The PDK used here is ASAP7 with modified .lib files: the timing, capacitance and power values were changed, while the .lef, .gds and wire RC files are unchanged. All results below are for the modified .lib, and differ from what the original PDK gives.

===== src/rtl/dead_time_gen_pkg.sv =====
// Shared sizes and channel FSM encoding for the gate dead-time generator.
package dead_time_gen_pkg;

    localparam int DEF_N_CELLS  = 5;
    localparam int DEF_DT_WIDTH = 8;

    typedef enum logic [1:0] {
        IDLE = 2'd0,
        HIGH = 2'd1,
        LOW  = 2'd2,
        DEAD = 2'd3
    } dt_state_t;

endpackage


===== src/rtl/dead_time_gen_cell.sv =====
// One switch-pair channel: target-following FSM, dead-time counter and
// registered complementary gate drive.
module dead_time_cell
    import dead_time_gen_pkg::*;
#(
    parameter int DT_WIDTH = DEF_DT_WIDTH
) (
    input  logic                clk,
    input  logic                rst,
    input  logic                enable_eff,
    input  logic [DT_WIDTH-1:0] dt_cycles,
    input  logic                cmd,
    output logic                gate_h,
    output logic                gate_l
);

    dt_state_t           state;
    dt_state_t           state_nxt;
    logic [DT_WIDTH-1:0] count;
    logic [DT_WIDTH-1:0] count_nxt;
    logic [DT_WIDTH-1:0] dt_load;
    logic                target;
    logic                target_nxt;
    logic                h_nxt;
    logic                l_nxt;

    // Counter runs dt-1 .. 0, so the side asserts exactly dt edges after entry.
    assign dt_load = (dt_cycles == '0) ? '0 : dt_cycles - 1'b1;

    always_ff @(posedge clk) begin
        if (rst) begin
            state  <= IDLE;
            count  <= '0;
            target <= 1'b0;
            gate_h <= 1'b0;
            gate_l <= 1'b0;
        end else begin
            state  <= state_nxt;
            count  <= count_nxt;
            target <= target_nxt;
            gate_h <= h_nxt;
            gate_l <= l_nxt;
        end
    end

    always_comb begin
        state_nxt  = state;
        count_nxt  = count;
        target_nxt = target;
        if (!enable_eff) begin
            state_nxt = IDLE;
            count_nxt = '0;
        end else begin
            unique case (state)
                IDLE: begin
                    state_nxt  = DEAD;
                    count_nxt  = dt_load;
                    target_nxt = cmd;
                end
                HIGH, LOW: begin
                    if (cmd != (state == HIGH)) begin
                        target_nxt = cmd;
                        if (dt_cycles == '0) begin
                            state_nxt = cmd ? HIGH : LOW;
                        end else begin
                            state_nxt = DEAD;
                            count_nxt = dt_load;
                        end
                    end
                end
                DEAD: begin
                    if (cmd != target) begin
                        target_nxt = cmd;
                        count_nxt  = dt_load;
                    end else if (count == '0) begin
                        state_nxt = target ? HIGH : LOW;
                    end else begin
                        count_nxt = count - 1'b1;
                    end
                end
                default: state_nxt = IDLE;
            endcase
        end
    end

    always_comb begin
        h_nxt = (state_nxt == HIGH);
        l_nxt = (state_nxt == LOW);
    end

endmodule


===== src/rtl/dead_time_gen.sv =====
// Per-phase dead-time generator; DT_SHOOT_THROUGH_CHECK_EN adds the sticky
// shoot-through-request fault on dpwm_s/dpwm_sb agreement.
module dead_time_gen
    import dead_time_gen_pkg::*;
#(
    parameter int N_CELLS  = DEF_N_CELLS,
    parameter int DT_WIDTH = DEF_DT_WIDTH
) (
    input  logic                clk,
    input  logic                rst,
    input  logic                enable,
    input  logic [DT_WIDTH-1:0] dt_cycles,
    input  logic [N_CELLS-1:0]  dpwm_s,
    input  logic [N_CELLS-1:0]  dpwm_sb,
    output logic [N_CELLS-1:0]  gate_h,
    output logic [N_CELLS-1:0]  gate_l,
    output logic                fault
);

    logic enable_eff;

`ifdef DT_SHOOT_THROUGH_CHECK_EN
    logic shoot;

    assign shoot = enable & (|(dpwm_s ~^ dpwm_sb));

    always_ff @(posedge clk) begin
        if (rst) begin
            fault <= 1'b0;
        end else if (shoot) begin
            fault <= 1'b1;
        end
    end

    // The live request also gates, so the cells drop to 00 on the setting edge.
    assign enable_eff = enable & ~fault & ~shoot;
`else
    logic unused_sb;

    assign unused_sb  = ^dpwm_sb;
    assign fault      = 1'b0;
    assign enable_eff = enable;
`endif

    for (genvar i = 0; i < N_CELLS; i++) begin : g_cell
        dead_time_cell #(
            .DT_WIDTH(DT_WIDTH)
        ) u_cell (
            .clk       (clk),
            .rst       (rst),
            .enable_eff(enable_eff),
            .dt_cycles (dt_cycles),
            .cmd       (dpwm_s[i]),
            .gate_h    (gate_h[i]),
            .gate_l    (gate_l[i])
        );
    end

endmodule

===== config.mk =====
export PLATFORM = asap7
export DESIGN_NAME = dead_time_gen
export DESIGN_NICKNAME = d
export VERILOG_FILES = /design/src/rtl/dead_time_gen_pkg.sv /design/src/rtl/dead_time_gen_cell.sv /design/src/rtl/dead_time_gen.sv
export SDC_FILE = /design/constraint.sdc
export NUM_CORES = 1
export LEC_CHECK = 0
export BC_NLDM_LIB_FILES = /design/modified/asap7sc7p5t_AO_RVT_FF_nldm_211120.lib /design/modified/asap7sc7p5t_INVBUF_RVT_FF_nldm_220122.lib /design/modified/asap7sc7p5t_OA_RVT_FF_nldm_211120.lib /design/modified/asap7sc7p5t_SIMPLE_RVT_FF_nldm_211120.lib /design/modified/asap7sc7p5t_SEQ_RVT_FF_nldm_220123.lib
export BUFFER_PORTS_ARGS = -buffer_cell BUFx2_ASAP7_75t_R
export CAP_MARGIN = 20
export CORE_MARGIN = 1
export CORE_UTILIZATION = 65
export CORNER = BC
export CTS_CLUSTER_SIZE = 24
export DETAILED_ROUTE_END_ITERATION = 16
export HOLD_SLACK_MARGIN = 10.0
export PLACE_DENSITY = 0.83
export SLEW_MARGIN = 30
export SYNTH_ARGS = -nofsm -noshare
export SYNTH_HDL_FRONTEND = slang
export SYNTH_SLANG_ARGS = --single-unit

===== constraint.sdc =====
# times in ps, capacitances in fF
create_clock -name clk -period 260 [get_ports clk]
set_input_delay 26 -clock clk [delete_from_list [all_inputs] [get_ports clk]]
set_output_delay 26 -clock clk [all_outputs]
set_load 1 [all_outputs]

===== asap7_excerpts/config.mk =====
# Excerpt of asap7/config.mk
# A value set with ?= is a default, which the design's own settings replace.
export DONT_USE_CELLS          = *x1p*_ASAP7* *xp*_ASAP7*
export DONT_USE_CELLS          += SDF* ICG*
export IO_PLACER_H             ?= M4
export IO_PLACER_V             ?= M5
export MIN_ROUTING_LAYER       ?= M2
export MIN_CLK_ROUTING_LAYER   ?= M4
export MAX_ROUTING_LAYER       ?= M7

===== asap7_excerpts/tech.lef =====
# Excerpt of asap7/lef/asap7_tech_1x_201209.lef
LAYER M2
  TYPE ROUTING ;
  DIRECTION HORIZONTAL ;
  WIDTH 0.018 ;
  PITCH 0.045 0.036 ;
END M2
LAYER M3
  TYPE ROUTING ;
  DIRECTION VERTICAL ;
  PITCH 0.036 ;
  WIDTH 0.018 ;
END M3
LAYER M4
  TYPE ROUTING ;
  DIRECTION HORIZONTAL ;
  PITCH 0.048 ;
  WIDTH 0.024 ;
END M4
LAYER M5
  TYPE ROUTING ;
  DIRECTION VERTICAL ;
  PITCH 0.048 ;
  WIDTH 0.024 ;
END M5
LAYER M6
  TYPE ROUTING ;
  DIRECTION HORIZONTAL ;
  PITCH 0.064 ;
  WIDTH 0.032 ;
END M6
LAYER M7
  TYPE ROUTING ;
  DIRECTION VERTICAL ;
  PITCH 0.064 ;
  WIDTH 0.032 ;
  TYPE ROUTING ;
  DIRECTION VERTICAL ;
END M7
# Excerpt of asap7/lef/asap7sc7p5t_28_R_1x_220121a.lef
SITE asap7sc7p5t
  CLASS CORE ;
  SIZE 0.054 BY 0.270 ;
END asap7sc7p5t

===== asap7_excerpts/setRC.tcl =====
# Excerpt of asap7/setRC.tcl
# Resistance in kohm and capacitance in fF, per um of wire. Final timing uses extracted values instead.
set_layer_rc -layer M2 -resistance 4.62311E-02 -capacitance 1.84542E-01
set_layer_rc -layer M3 -resistance 3.63251E-02 -capacitance 1.53955E-01
set_layer_rc -layer M4 -resistance 2.03083E-02 -capacitance 1.89434E-01
set_layer_rc -layer M5 -resistance 1.93005E-02 -capacitance 1.71593E-01
set_layer_rc -layer M6 -resistance 1.18619E-02 -capacitance 1.76146E-01
set_layer_rc -layer M7 -resistance 1.25311E-02 -capacitance 1.47030E-01
set_wire_rc -signal -resistance 3.23151E-02 -capacitance 1.73323E-01
set_wire_rc -clock -resistance 5.13971E-02 -capacitance 1.44549E-01

===== asap7_excerpts/modified/cells.lib =====
/* Modified .lib (not the original ASAP7 values) */
/* Excerpt of the modified library that the flow read. It holds, for a selection of cell families,
   the type with the most total area after synthesis of the first run. Some cells of the worst setup
   path after synthesis of the first run are included. Delay tables are given for some arcs of that
   path, cut to the rows and columns near its slews and loads. Where several tables fit an arc's
   edges, the slowest sets its delay; tables that set no delay on this path are left out. Further
   tables are examples, with their first few index points only. Units and nominal conditions, the
   same in each file, are given once. Other cells, attributes and tables are omitted. */
/* /design/modified/asap7sc7p5t_AO_RVT_FF_nldm_211120.lib (modified) */
library (asap7sc7p5t_AO_RVT_FF_nldm_211120) {
  delay_model : table_lookup;
  capacitive_load_unit (1,ff);
  leakage_power_unit : "1pW";
  time_unit : "1ps";
  voltage_unit : "1V";
  nom_voltage : 0.77;
  lu_table_template (delay_template_7x7_x1) {
    variable_1 : input_net_transition;
    variable_2 : total_output_net_capacitance;
  }
  cell (AO32x1_ASAP7_75t_R) {
    area : 0.11664;
    leakage_power () {
      value : 73.7549;
    }
    pin (Y) {
      direction : output;
      function : "(A1 * A2 * A3) + (B1 * B2)";
      timing () {
        related_pin : "B1";
        timing_sense : positive_unate;
        timing_type : combinational;
        when : "(A1 * A2 * !A3 * B2)";
        cell_rise (delay_template_7x7_x1) {
          index_1 ("5, 10");
          index_2 ("0.72, 1.44");
          values ( \
            "11.1097, 12.9446", \
            "12.0933, 13.9244" \
          );
        }
      }
    }
    pin (A1) {
      direction : input;
      capacitance : 0.466984;
      rise_capacitance : 0.462868;
      fall_capacitance : 0.466984;
    }
    pin (A2) {
      direction : input;
      capacitance : 0.394579;
      rise_capacitance : 0.394579;
      fall_capacitance : 0.391766;
    }
    pin (A3) {
      direction : input;
      capacitance : 0.434656;
      rise_capacitance : 0.434656;
      fall_capacitance : 0.431619;
    }
    pin (B1) {
      direction : input;
      capacitance : 0.408164;
      rise_capacitance : 0.407534;
      fall_capacitance : 0.408164;
    }
    pin (B2) {
      direction : input;
      capacitance : 0.372195;
      rise_capacitance : 0.372195;
      fall_capacitance : 0.367882;
    }
  }
}
/* /design/modified/asap7sc7p5t_INVBUF_RVT_FF_nldm_220122.lib (modified) */
library (asap7sc7p5t_INVBUF_RVT_FF_nldm_211120) {
  lu_table_template (delay_template_7x7_x1) {
    variable_1 : input_net_transition;
    variable_2 : total_output_net_capacitance;
  }
  power_lut_template (power_template_7x7_x1) {
    variable_1 : input_transition_time;
    variable_2 : total_output_net_capacitance;
  }
  cell (BUFx2_ASAP7_75t_R) {
    area : 0.0729;
    leakage_power () {
      value : 105.244;
    }
    pin (Y) {
      direction : output;
      function : "A";
      timing () {
        related_pin : "A";
        timing_sense : positive_unate;
        timing_type : combinational;
        cell_rise (delay_template_7x7_x1) {
          index_1 ("5, 10");
          index_2 ("1.44, 2.88, 5.76, 11.52");
          values ( \
            "8.72644, 10.2991, 13.0879, 18.3647", \
            "9.775, 11.3437, 14.1341, 19.41" \
          );
        }
      }
      internal_power () {
        related_pin : "A";
        rise_power (power_template_7x7_x1) {
          index_1 ("5, 10, 20");
          index_2 ("1.44, 2.88, 5.76");
          values ( \
            "0.313177, 0.327469, 0.342638", \
            "0.303803, 0.316247, 0.330688", \
            "0.295843, 0.304538, 0.312273" \
          );
        }
      }
    }
    pin (A) {
      direction : input;
      capacitance : 0.444322;
      rise_capacitance : 0.444322;
      fall_capacitance : 0.444064;
    }
  }
  cell (INVx1_ASAP7_75t_R) {
    area : 0.04374;
    leakage_power () {
      value : 29.6807;
    }
    pin (Y) {
      direction : output;
      function : "!A";
      timing () {
        related_pin : "A";
        timing_sense : negative_unate;
        timing_type : combinational;
        cell_rise (delay_template_7x7_x1) {
          index_1 ("5, 10");
          index_2 ("0.72, 1.44");
          values ( \
            "4.7877, 6.60815", \
            "6.15016, 8.15834" \
          );
        }
      }
    }
    pin (A) {
      direction : input;
      capacitance : 0.676879;
      rise_capacitance : 0.676841;
      fall_capacitance : 0.676879;
    }
  }
}
/* /design/modified/asap7sc7p5t_OA_RVT_FF_nldm_211120.lib (modified) */
library (asap7sc7p5t_OA_RVT_FF_nldm_211120) {
  lu_table_template (delay_template_7x7_x1) {
    variable_1 : input_net_transition;
    variable_2 : total_output_net_capacitance;
  }
  cell (OA21x2_ASAP7_75t_R) {
    area : 0.10206;
    leakage_power () {
      value : 149.175;
    }
    pin (Y) {
      direction : output;
      function : "(A1 * B) + (A2 * B)";
      timing () {
        related_pin : "A1";
        timing_sense : positive_unate;
        timing_type : combinational;
        cell_rise (delay_template_7x7_x1) {
          index_1 ("5, 10");
          index_2 ("1.44, 2.88, 5.76");
          values ( \
            "12.9397, 15.0333, 18.6195", \
            "14.1488, 16.2429, 19.8263" \
          );
        }
      }
    }
    pin (A1) {
      direction : input;
      capacitance : 0.550338;
      rise_capacitance : 0.543007;
      fall_capacitance : 0.550338;
    }
    pin (A2) {
      direction : input;
      capacitance : 0.577156;
      rise_capacitance : 0.577156;
      fall_capacitance : 0.577095;
    }
    pin (B) {
      direction : input;
      capacitance : 0.566326;
      rise_capacitance : 0.566326;
      fall_capacitance : 0.560034;
    }
  }
}
/* /design/modified/asap7sc7p5t_SIMPLE_RVT_FF_nldm_211120.lib (modified) */
library (asap7sc7p5t_SIMPLE_RVT_FF_nldm_250407) {
  lu_table_template (delay_template_7x7) {
    variable_1 : input_net_transition;
    variable_2 : total_output_net_capacitance;
  }
  power_lut_template (power_template_7x7) {
    variable_1 : input_transition_time;
    variable_2 : total_output_net_capacitance;
  }
  cell (AND2x2_ASAP7_75t_R) {
    area : 0.08748;
    cell_leakage_power : 68.5421;
    leakage_power () {
      value : 68.5421;
    }
    pin (Y) {
      direction : output;
      function : "(A * B)";
    }
    pin (A) {
      direction : input;
      capacitance : 0.537251;
      rise_capacitance : 0.537251;
      fall_capacitance : 0.526524;
    }
    pin (B) {
      direction : input;
      capacitance : 0.54816;
      rise_capacitance : 0.547332;
      fall_capacitance : 0.54816;
    }
  }
  cell (AND3x1_ASAP7_75t_R) {
    area : 0.08748;
    pin (Y) {
      direction : output;
      function : "(A * B * C)";
      timing () {
        related_pin : "C";
        timing_sense : positive_unate;
        timing_type : combinational;
        cell_rise (delay_template_7x7) {
          index_1 ("20, 40");
          index_2 ("1.44, 2.88");
          values ( \
            "23.5566, 28.4252", \
            "25.5186, 30.47" \
          );
        }
      }
    }
    pin (A) {
      direction : input;
      capacitance : 0.620656;
      rise_capacitance : 0.619801;
      fall_capacitance : 0.620656;
    }
    pin (B) {
      direction : input;
      capacitance : 0.581825;
      rise_capacitance : 0.581825;
      fall_capacitance : 0.571212;
    }
    pin (C) {
      direction : input;
      capacitance : 0.613146;
      rise_capacitance : 0.613146;
      fall_capacitance : 0.601804;
    }
  }
  cell (NAND2x1_ASAP7_75t_R) {
    area : 0.08748;
    cell_leakage_power : 52.5764;
    leakage_power () {
      value : 52.5764;
    }
    pin (Y) {
      direction : output;
      function : "(!A) + (!B)";
      timing () {
        related_pin : "A";
        timing_sense : negative_unate;
        timing_type : combinational;
        cell_rise (delay_template_7x7) {
          index_1 ("5, 10");
          index_2 ("0.72, 1.44");
          values ( \
            "8.68553, 10.9281", \
            "10.5213, 12.7772" \
          );
        }
      }
    }
    pin (A) {
      direction : input;
      capacitance : 0.917133;
      rise_capacitance : 0.917133;
      fall_capacitance : 0.888513;
    }
    pin (B) {
      direction : input;
      capacitance : 0.918467;
      rise_capacitance : 0.917099;
      fall_capacitance : 0.918467;
    }
  }
  cell (NOR2x1_ASAP7_75t_R) {
    area : 0.08748;
    cell_leakage_power : 38.5332;
    leakage_power () {
      value : 38.5332;
    }
    pin (Y) {
      direction : output;
      function : "(!A * !B)";
      timing () {
        related_pin : "A";
        timing_sense : negative_unate;
        timing_type : combinational;
        cell_rise (delay_template_7x7) {
          index_1 ("5, 10");
          index_2 ("0.72, 1.44, 2.88");
          values ( \
            "7.89409, 10.0919, 14.3906", \
            "9.31204, 11.58, 15.9002" \
          );
        }
      }
      internal_power () {
        related_pin : "B";
        rise_power (power_template_7x7) {
          index_1 ("5, 10");
          index_2 ("0.72, 1.44");
          values ( \
            "1.14807, 1.1746", \
            "1.11857, 1.14057" \
          );
        }
      }
    }
    pin (A) {
      direction : input;
      capacitance : 1.23107;
      rise_capacitance : 1.18961;
      fall_capacitance : 1.23107;
    }
    pin (B) {
      direction : input;
      capacitance : 1.24773;
      rise_capacitance : 1.24773;
      fall_capacitance : 1.24552;
    }
  }
  cell (OR3x1_ASAP7_75t_R) {
    area : 0.08748;
    cell_leakage_power : 74.9909;
    leakage_power () {
      value : 74.9909;
    }
    pin (Y) {
      direction : output;
      function : "(A) + (B) + (C)";
      timing () {
        related_pin : "B";
        timing_sense : positive_unate;
        timing_type : combinational;
        cell_rise (delay_template_7x7) {
          index_1 ("10, 20");
          index_2 ("0.72, 1.44");
          values ( \
            "12.7709, 14.9996", \
            "15.0728, 17.3436" \
          );
        }
      }
    }
    pin (A) {
      direction : input;
      capacitance : 0.660232;
      rise_capacitance : 0.660232;
      fall_capacitance : 0.658992;
    }
    pin (B) {
      direction : input;
      capacitance : 0.619319;
      rise_capacitance : 0.607475;
      fall_capacitance : 0.619319;
    }
    pin (C) {
      direction : input;
      capacitance : 0.652731;
      rise_capacitance : 0.639495;
      fall_capacitance : 0.652731;
    }
  }
  cell (TIELOx1_ASAP7_75t_R) {
    area : 0.04374;
    cell_leakage_power : 2.02024;
    leakage_power () {
      value : 2.02024;
    }
    pin (L) {
      direction : output;
      function : "0";
    }
  }
  cell (XNOR2x2_ASAP7_75t_R) {
    area : 0.16038;
    cell_leakage_power : 172.889;
    leakage_power () {
      value : 172.889;
    }
    pin (Y) {
      direction : output;
      function : "(A * B) + (!A * !B)";
      timing () {
        related_pin : "A";
        timing_sense : non_unate;
        timing_type : combinational;
        cell_rise (delay_template_7x7) {
          index_1 ("5, 10, 20");
          index_2 ("1.44, 2.88");
          values ( \
            "13.4779, 14.9518", \
            "14.229, 15.7063", \
            "15.5434, 17.0188" \
          );
        }
      }
    }
    pin (A) {
      direction : input;
      capacitance : 0.833325;
      rise_capacitance : 0.828389;
      fall_capacitance : 0.833325;
    }
    pin (B) {
      direction : input;
      capacitance : 0.781042;
      rise_capacitance : 0.781042;
      fall_capacitance : 0.707027;
    }
  }
}
/* /design/modified/asap7sc7p5t_SEQ_RVT_FF_nldm_220123.lib (modified) */
library (asap7sc7p5t_SEQ_RVT_FF_nldm_220123) {
  lu_table_template (delay_template_7x7) {
    variable_1 : input_net_transition;
    variable_2 : total_output_net_capacitance;
  }
  power_lut_template (passive_power_template_7x1) {
    variable_1 : input_transition_time;
  }
  cell (DFFHQNx1_ASAP7_75t_R) {
    area : 0.2916;
    leakage_power () {
      value : 146.177;
    }
    pin (QN) {
      direction : output;
      function : "IQN";
      timing () {
        related_pin : "CLK";
        timing_sense : non_unate;
        timing_type : rising_edge;
        cell_rise (delay_template_7x7) {
          index_1 ("5, 10");
          index_2 ("0.72, 1.44");
          values ( \
            "30.717, 33.7484", \
            "32.1483, 35.1436" \
          );
        }
      }
    }
    pin (CLK) {
      direction : input;
      capacitance : 0.417608;
      rise_capacitance : 0.413959;
      fall_capacitance : 0.417608;
      internal_power () {
        when : "(!D * !QN)";
        fall_power (passive_power_template_7x1) {
          index_1 ("5, 10, 20");
          values ( \
            "1.24819, 1.23812, 1.22915" \
          );
        }
      }
    }
    pin (D) {
      direction : input;
      capacitance : 0.49708;
      rise_capacitance : 0.49708;
      fall_capacitance : 0.495405;
    }
    ff (IQN,IQNN) {
      clocked_on : "CLK";
      next_state : "!D";
    }
  }
}

The following results are with the modified .lib, not the original.
-- The excerpt's cells in the synthesized netlist of the first run
- cells by type (cell ; number ; total area (um^2)):
    DFFHQNx1 ; 65 ; 18.954
    BUFx2 ; 72 ; 5.249
    NOR2x1 ; 47 ; 4.112
    AO32x1 ; 31 ; 3.616
    AND2x2 ; 34 ; 2.974
    OR3x1 ; 34 ; 2.974
    OA21x2 ; 25 ; 2.552
    AND3x1 ; 28 ; 2.449
    INVx1 ; 39 ; 1.706
    NAND2x1 ; 15 ; 1.312
    XNOR2x2 ; 4 ; 0.642
    TIELOx1 ; 1 ; 0.044
    types not in the excerpt (24) ; 177 ; 20.806
    total ; 572 ; 67.389

-- Cell delays on the worst setup path before layout of the first run
No wires, ideal clock.
- path kind: reg-to-reg
- launch clock arrival: 0.0 ps
- arc by arc (cell ; arc ; edge in and out ; input slew (ps) ; fanout ; load capacitance (fF) ; cell delay (ps)):
    DFFHQNx1 ; CLK to QN ; rise to rise ; 0.0 ; 1 ; 0.44 ; 28.1
    BUFx2 ; A to Y ; rise to rise ; 9.8 ; 8 ; 6.55 ; 14.8
    AND4x1 ; A to Y ; rise to rise ; 15.2 ; 5 ; 3.90 ; 35.1
    AND3x1 ; C to Y ; rise to rise ; 31.5 ; 2 ; 1.77 ; 25.8
    AND4x1 ; C to Y ; rise to rise ; 16.9 ; 1 ; 0.53 ; 24.2
    BUFx3 ; A to Y ; rise to rise ; 10.3 ; 9 ; 7.38 ; 13.1
    OR3x1 ; B to Y ; rise to rise ; 12.1 ; 1 ; 0.41 ; 12.3
    AO32x1 ; B1 to Y ; rise to rise ; 5.8 ; 1 ; 0.44 ; 10.6
    BUFx2 ; A to Y ; rise to rise ; 5.5 ; 1 ; 0.50 ; 7.8
- arrival time: 171.8 ps
- required time: 246.6 ps
- setup slack: 74.8 ps

The following results are with the modified .lib, not the original.
==> results of run 1 <==
registers in the layout, summed over array words and instances (netlist names):
signal / count
g_cell.u_cell.target: 5
g_cell.u_cell.gate_l: 5
g_cell.u_cell.count: 40
g_cell.u_cell.state: 10
g_cell.u_cell.gate_h: 5
timing repair:
item / in CTS / in global routing
setup endpoints to repair: 0 / 0
hold buffers: 9 / 1
hold endpoints to repair: 8 / 1
worst min-delay path by stage:
stage	start	to	cells past startpoint
global route	dt_cycles[7]	g_cell[0].u_cell.count[7]$_SDFFE_PP0P_	3
finish	dt_cycles[7]	g_cell[0].u_cell.count[7]$_SDFFE_PP0P_	3
floorplan	rst	g_cell[3].u_cell.state[1]$_SDFF_PP0_	1
detailed placement	dpwm_s[2]	g_cell[2].u_cell.state[1]$_SDFF_PP0_	2
global placement	dpwm_s[2]	g_cell[2].u_cell.state[1]$_SDFF_PP0_	2
CTS	dpwm_s[4]	g_cell[4].u_cell.state[0]$_SDFF_PP0_	2
worst min-delay path, cell delays in order:
cell    delay (ps)
BUFx2            9
AO32x1          10
AO32x1          11
final cells by class:
cell class	count	area share [%]
Multi-Input combinational cell	385	59.5
Tap cell	74	3.17
Timing Repair Buffer	46	5.16
Clock inverter	3	0.278
Clock buffer	12	1.41
Tie cell	1	0.0642
Sequential cell	65	27.8
Inverter	40	2.59
power by group through the flow:
stage / clock network, mW / logic [mW] / registers (mW)
floorplan: 0 / 0.275 / 0.722
global placement: 0 / 0.266 / 0.733
detailed placement: 0 / 0.270 / 0.733
CTS: 0.225 / 0.274 / 0.714
global route: 0.236 / 0.285 / 0.715
finish: 0.224 / 0.276 / 0.714
kinds of logic (layout without fill, tap and decap cells):
kind of cell,Yosys count,count (layout)
flops,65,65
other cells,1,1
xor+xnor,8,8
buf+inv,121,101
compound gates,172,172
simple gates,205,205
routing by layer:
layer	global-route usage, %	up-vias
M3	22.6	306
M7	0	-
M2	25.3	2698
M4	3.82	24
M1	-	1975
M6	0	0
M5	1.96	0
Yosys cell counts (3+ instances only):
cell      count  area share (%)
AND2x2       34             4.4
AND3x1       28             3.6
AND4x1       18             2.7
AND5x1        4            0.69
AO21x1       35             4.5
AO221x1       6             1.3
AO22x1       11             2.1
AO32x1       31             5.4
AOI211x1      4             1.0
AOI21x1      22             3.8
AOI221x1      7             2.1
AOI22x1       3            0.65
BUFx2        72             7.8
BUFx3         7            0.91
DFFHQNx1     65              28
INVx1        39             2.5
NAND2x1      15             1.9
NAND3x1       5             1.2
NOR2x1       47             6.1
NOR3x1        3            0.71
OA211x2       9             1.6
OA21x2       25             3.8
OAI21x1      17             2.9
OR2x2         5            0.65
OR3x1        34             4.4
OR4x1         8             1.2
XNOR2x2       4            0.95
XOR2x2        4            0.95
==> results.yml, run 1 <==
global_route:
  grt_pass1_vias: 4632
  grt_pass1_wl_um: 2140
  grt_max_degree: 39
  grt_overflow: 0
  grtUsageTotal_pct: 11.1
setup_path:
  crit_path_max_fanout: 9
  crit_chain: "AND4x1 > AND3x1 > AND4x1 > NOR2x2 > AO32x1"
  crit_type: "flop to flop"
  cp_common_cell: "AND4x1"
  cp.required_ps: 287
  r2r-start: "g_cell[0].u_cell.count[1]$_SDFFE_PP0P_"
  startpoint_type: "flop"
  crit_family: "simple AND/OR/NAND/NOR gates"
  ff2ff_path_depth: 5
  cp.depth: 5
  max_stage_delay_ps: 52
  crit_path_end_kind: "flop"
  rrSetupSlack_ps: 45
  cpMaxStageDelayCell: "AND4x1"
  crit_path_start: "g_cell[0].u_cell.count[1]$_SDFFE_PP0P_"
  r2r_end: "g_cell[0].u_cell.count[3]$_SDFFE_PP0P_"
  crit_buf_inv: 0
  cp_data_arrival_time_ps: 241
  cp-endpoint: "g_cell[0].u_cell.count[3]$_SDFFE_PP0P_"
power:
  powerDensity_mw_per_mm2: 17800
  switching_power_uw: 259
  max-vdd-ir-drop_mv: 6.66
  total_power_mw: 1.21
  total_leakage_power_nw: 39.5
  clockPowerShare_pct: 18.5
  combPwrFrac_pct: 22.7
  switching_share_pct: 21.3
  intPower_uw: 954
  p_seq_share_pct: 58.8
clock_network:
  cts.path.max_buffers: 2
  cts.sinks: 65
  clk_latency_ps: 29
  cts_root_buf: "BUFx2"
  h-tree-depth: 3
  cts_buffers: 9
  clk_pin_slew_worst_paths_ps: 14
  postCtsSetupBuffers: 0
  cts_resized: 0
  cts_tree: "built"
route:
  antenna_left: 0
  m2Wirelength_um: 478
  drtIter0Drc: 176
  routed_wl_um: 1310
  drc: 0
  top_layer: "M5"
  dr_total_vias: 5003
  routedWlPerCell_um: 2.09
  wl_m3_um: 656
  drt_first_pass_iters: 4
  route.detailed.vias_per_inst: 7.99
  wl_m4_um: 153
yosys:
  synth_comb_area_leader: "compound AO/OA/AOI/OAI gates"
  synthSimpleGateAreaFrac_pct: 28.5
  syn_area_um2: 67.4
  synth_xor_area_share_pct: 1.90
  yosysSeqAreaShare_pct: 28.1
  synth_cell_types: 36
  synth_seq_cells: 65
  synth_nets: 593
  synth_cells: 572
  synth_adder_area_share_pct: 0
  ys_async_sr_fraction_pct: 0
  synth-compound-area-share_pct: 29.7
  ys_warn_count: 1
  synth_area_per_cell_um2: 0.118
  synth_flop_cell: "DFFHQNx1"
cells_and_area:
  layout_common_cells: "DFFHQNx1 (65), NOR2x1 (47), BUFx2 (45)"
  fillCellCount: 561
  multi_input_area_um2: 40.5
  finalNonFillerCells: 626
  fin_area_um2: 68.1
  layout_commonest_cell: "DFFHQNx1"
  nNetsFinal: 569
  fin_util_pct: 67.2
  area_growth_pct: 1.08
  regArea_um2: 19.0
  drive_gt1_share_pct: 26.6
  n_antenna_cell: 0
sta:
  tns_ps: 0
  period_share_pct: 82.6
  setup_ws_ps: 45.3
  rsz0062_at_grt: "false"
  clock-skew-final_ps: 2.48
  max_freq_mhz: 4660
  worst_slew_pin_slew_ps: 96.5
  finalSetupViolCount: 0
  holdWs_ps: 16.3
  final_max_slew_viol_count: 0
  hold_viol: 0
  period_needed_ps: 215
  slew_headroom_pct: 69.9
floorplanning:
  die_h_um: 12.2
  pin_count: 32
  core-area_um2: 101
  fp-row-count: 37
  die-area_um2: 148
  die_w_um: 12.2
  start_util_pct: 66.4
place:
  place_congestion: 0.560
  place_area_um2: 66.2
  place_ws_ps: 45.6
  portBuffers: 25
  place_hpwl_um: 910
  dpl.cell_count: 601
status:
  status: "finished, final reports clean"
min_path:
  hold_class: "input port to flop"
flow_run:
  maxCapViolCount: 0
Power figures use the tool's default switching activity.
==> run 2, diff against run 1 <==
--- a/config.mk
+++ b/config.mk
@@ -5,16 +5,17 @@
 export SDC_FILE = /design/constraint.sdc
 export NUM_CORES = 1
 export LEC_CHECK = 0
+export ABC_AREA = 1
 export BC_NLDM_LIB_FILES = /design/modified/asap7sc7p5t_AO_RVT_FF_nldm_211120.lib /design/modified/asap7sc7p5t_INVBUF_RVT_FF_nldm_220122.lib /design/modified/asap7sc7p5t_OA_RVT_FF_nldm_211120.lib /design/modified/asap7sc7p5t_SIMPLE_RVT_FF_nldm_211120.lib /design/modified/asap7sc7p5t_SEQ_RVT_FF_nldm_220123.lib
 export BUFFER_PORTS_ARGS = -buffer_cell BUFx2_ASAP7_75t_R
 export CAP_MARGIN = 20
 export CORE_MARGIN = 1
-export CORE_UTILIZATION = 65
+export CORE_UTILIZATION = 56
 export CORNER = BC
 export CTS_CLUSTER_SIZE = 24
 export DETAILED_ROUTE_END_ITERATION = 16
 export HOLD_SLACK_MARGIN = 10.0
-export PLACE_DENSITY = 0.83
+export PLACE_DENSITY = 0.76
 export SLEW_MARGIN = 30
 export SYNTH_ARGS = -nofsm -noshare
 export SYNTH_HDL_FRONTEND = slang
==> constraint.sdc (replaced) <==
# times in ps, capacitances in fF
create_clock -name clk -period 175 [get_ports clk]
set_input_delay 17.5 -clock clk [delete_from_list [all_inputs] [get_ports clk]]
set_output_delay 17.5 -clock clk [all_outputs]
set_load 1 [all_outputs]
The following results are with the modified .lib, not the original.
==> results.yml, run 2 <==
cells_and_area:
  layout_common_cells: "INVx1 (95), AOI21x1 (93), NAND2x1 (65), DFFHQNx1 (65), NOR2x1 (49)"
  regMostFlops: "g_cell.u_cell.count"
  top_regs: "g_cell.u_cell.count x40, g_cell.u_cell.state x10"
  fillCellCount: 710
  regArea_um2: 19.0
  area_growth_pct: 8.72
  nNetsFinal: 679
  multi_input_area_um2: 46.6
  finalNonFillerCells: 746
  n_antenna_cell: 0
  layout_commonest_cell: "INVx1"
  drive_gt1_share_pct: 25.2
  largest_reg_flops: 40
min_path:
  hold_depth: 4
  hp-start: "dpwm_s[3]"
  hold_class: "input port to flop"
  min_to: "g_cell[3].u_cell.target$_SDFFE_PP0P_"
floorplanning:
  die_h_um: 13.4
  core-area_um2: 129
  fp-row-count: 42
  start_util_pct: 56.6
  die-area_um2: 180
  die_w_um: 13.4
  pin_count: 32
clock_network:
  cts.path.max_buffers: 2
  cts.sinks: 65
  cts_tree: "built"
  clk_pin_slew_worst_paths_ps: 10
  cts_buffers: 9
  cts_root_buf: "BUFx4"
  cts_resized: 0
  h-tree-depth: 3
  clk_latency_ps: 30
yosys:
  ys_async_sr_fraction_pct: 0
  synth_top_cell_by_area: "DFFHQNx1"
  syn_area_um2: 73.1
  netlist_top_cells_area: "DFFHQNx1 (26%), AOI21x1 (15%), NAND2x1 (7.8%)"
  synth_seq_cells: 65
  synth_area_per_cell_um2: 0.118
  ys_warn_count: 1
  yosysSeqAreaShare_pct: 25.9
  synth_nets: 640
  synth_flop_cell: "DFFHQNx1"
  netlist_top_cells_count: "INVx1 (95), AOI21x1 (93), DFFHQNx1 (65), NAND2x1 (65), NOR2x1 (49)"
  yosysMostFrequentCell: "INVx1"
  yosys.area.top_type_share_pct: 25.9
  synth_cell_types: 33
  synth_cells: 619
setup_path:
  ff2ff_path_depth: 7
  r2r_end: "g_cell[3].u_cell.count[7]$_SDFFE_PP0P_"
  cp_data_arrival_time_ps: 191
  rrSetupSlack_ps: 10
  crit_path_end_kind: "flop"
  r2r-start: "g_cell[3].u_cell.state[0]$_SDFF_PP0_"
  startpoint_type: "flop"
  cp.required_ps: 202
  crit_type: "flop to flop"
  crit_path_max_fanout: 9
place:
  place_hpwl_um: 982
  place_congestion: 0.605
  place_ws_ps: 6.99
  dpl.cell_count: 722
  portBuffers: 25
route:
  drc: 0
  drtIter0Drc: 96
  wl_m4_um: 82
  route.detailed.vias_per_inst: 6.73
  dr_total_vias: 5022
  drt_first_pass_iters: 4
  routedWlPerCell_um: 1.72
  m2Wirelength_um: 507
  antenna_left: 0
  wl_m3_um: 653
  routed_wl_um: 1280
sta:
  tns_ps: 0
  slew_headroom_pct: 77.1
  worst_slew_pin_slew_ps: 73.3
  holdWs_ps: 11.3
  clock-skew-final_ps: 1.73
  period_needed_ps: 165
  max_freq_mhz: 6070
  finalSetupViolCount: 0
  rsz0062_at_grt: "false"
  final_max_slew_viol_count: 0
  period_share_pct: 94.1
  setup_ws_ps: 10.2
  hold_viol: 0
power:
  total_leakage_power_nw: 44.1
  powerDensity_mw_per_mm2: 25700
  max-vdd-ir-drop_mv: 8.21
  total_power_mw: 2.04
global_route:
  grt_overflow: 0
  grt_pass1_wl_um: 2160
  grt_max_degree: 25
  grtUsageTotal_pct: 9.29
  grt_pass1_vias: 4898
status:
  status: "finished, final reports clean"
flow_run:
  maxCapViolCount: 0
==> run 2: changes by cell type in the layout (fill, tap and decap cells not counted), sizes merged, moves of 22 or more <==
cell,previous run,this run
AOI21,22,93
INV,43,102
NAND2,15,74
OR3,34,1
AO32,31,0
OAI21,17,43
AND3,28,6
==> run 2: critical path: stages, from the launching register on <==
cell,delay (ps)
DFFHQNx1,48
NOR2x2,18
NAND3x1,26
NAND2x2,21
INVx2,21
AOI211x1,14
OAI21x1,6
AOI21x1,5
==> run 2: final cells by class <==
class | instances | area share, %
Timing Repair Buffer | 67 | 6.97
Sequential cell | 65 | 23.9
Inverter | 99 | 5.56
Tap cell | 84 | 3.08
Clock buffer | 12 | 1.54
Tie cell | 1 | 0.0551
Clock inverter | 3 | 0.239
Multi-Input combinational cell | 415 | 58.7
==> run 2: routing by layer <==
| layer | part of all wire, % | up-vias | GRT usage (%) |
|---|---|---|---|
| M7 | 0 | - | 0 |
| M6 | 0 | 0 | 0 |
| M5 | 2.9 | 0 | 3.25 |
| M4 | 6.4 | 29 | 1.95 |
| M3 | 51 | 193 | 19.1 |
| M2 | 40 | 2718 | 20.8 |
| M1 | - | 2082 | - |
==> run 2: worst max path at each step <==
| stage | start | endpoint | slack, ps |
|---|---|---|---|
| finish | g_cell[3].u_cell.state[0]$_SDFF_PP0_ | g_cell[3].u_cell.count[7]$_SDFFE_PP0P_ | 10 |
| global route | g_cell[3].u_cell.state[0]$_SDFF_PP0_ | g_cell[3].u_cell.count[7]$_SDFFE_PP0P_ | 4 |
| CTS | g_cell[3].u_cell.state[0]$_SDFF_PP0_ | g_cell[3].u_cell.count[7]$_SDFFE_PP0P_ | 12 |
| detailed placement | g_cell[3].u_cell.state[0]$_SDFF_PP0_ | g_cell[3].u_cell.count[7]$_SDFFE_PP0P_ | 7 |
| global placement | g_cell[3].u_cell.state[0]$_SDFF_PP0_ | g_cell[3].u_cell.count[7]$_SDFFE_PP0P_ | 10 |
| floorplan | g_cell[1].u_cell.count[0]$_SDFFE_PP0P_ | g_cell[1].u_cell.count[2]$_SDFFE_PP0P_ | 9 |
==> run 2: logic make-up (layout without fill, tap and decap cells) <==
| logic type | Yosys count | after routing | share of synthesized area (%) |
|---|---|---|---|
| AO/OA/AOI/OAI | 229 | 229 | 37.7 |
| XOR/XNOR | 14 | 14 | 3.07 |
| buffers and inverters | 138 | 181 | 10.2 |
| flip-flops | 65 | 65 | 25.9 |
| other | 1 | 1 | 0.0599 |
| AND/OR/NAND/NOR | 172 | 172 | 23.1 |
==> run 2: timing repair <==
| action | 4_1_cts | 5_1_grt |
|---|---|---|
| hold endpoints to repair | 9 | 0 |
| setup buffers | 0 | 0 |
| hold buffers | 9 | 0 |
==> run 2: where the power goes <==
group          internal (mW)  switching [mW]
logic                  0.300           0.266
clock network          0.230           0.174
registers               1.04          0.0312
total                   1.57           0.472
==> run 2: per-stage QoR <==
stage | utilization (%) | area [um^2]
6_report | 61.5 | 79.4
5_1_grt | 61.5 | 79.4
4_1_cts | 61.5 | 79.4
3_5_place_dp | 59.9 | 77.4
3_3_place_gp | 59.9 | 77.4
2_1_floorplan | - | 73.1
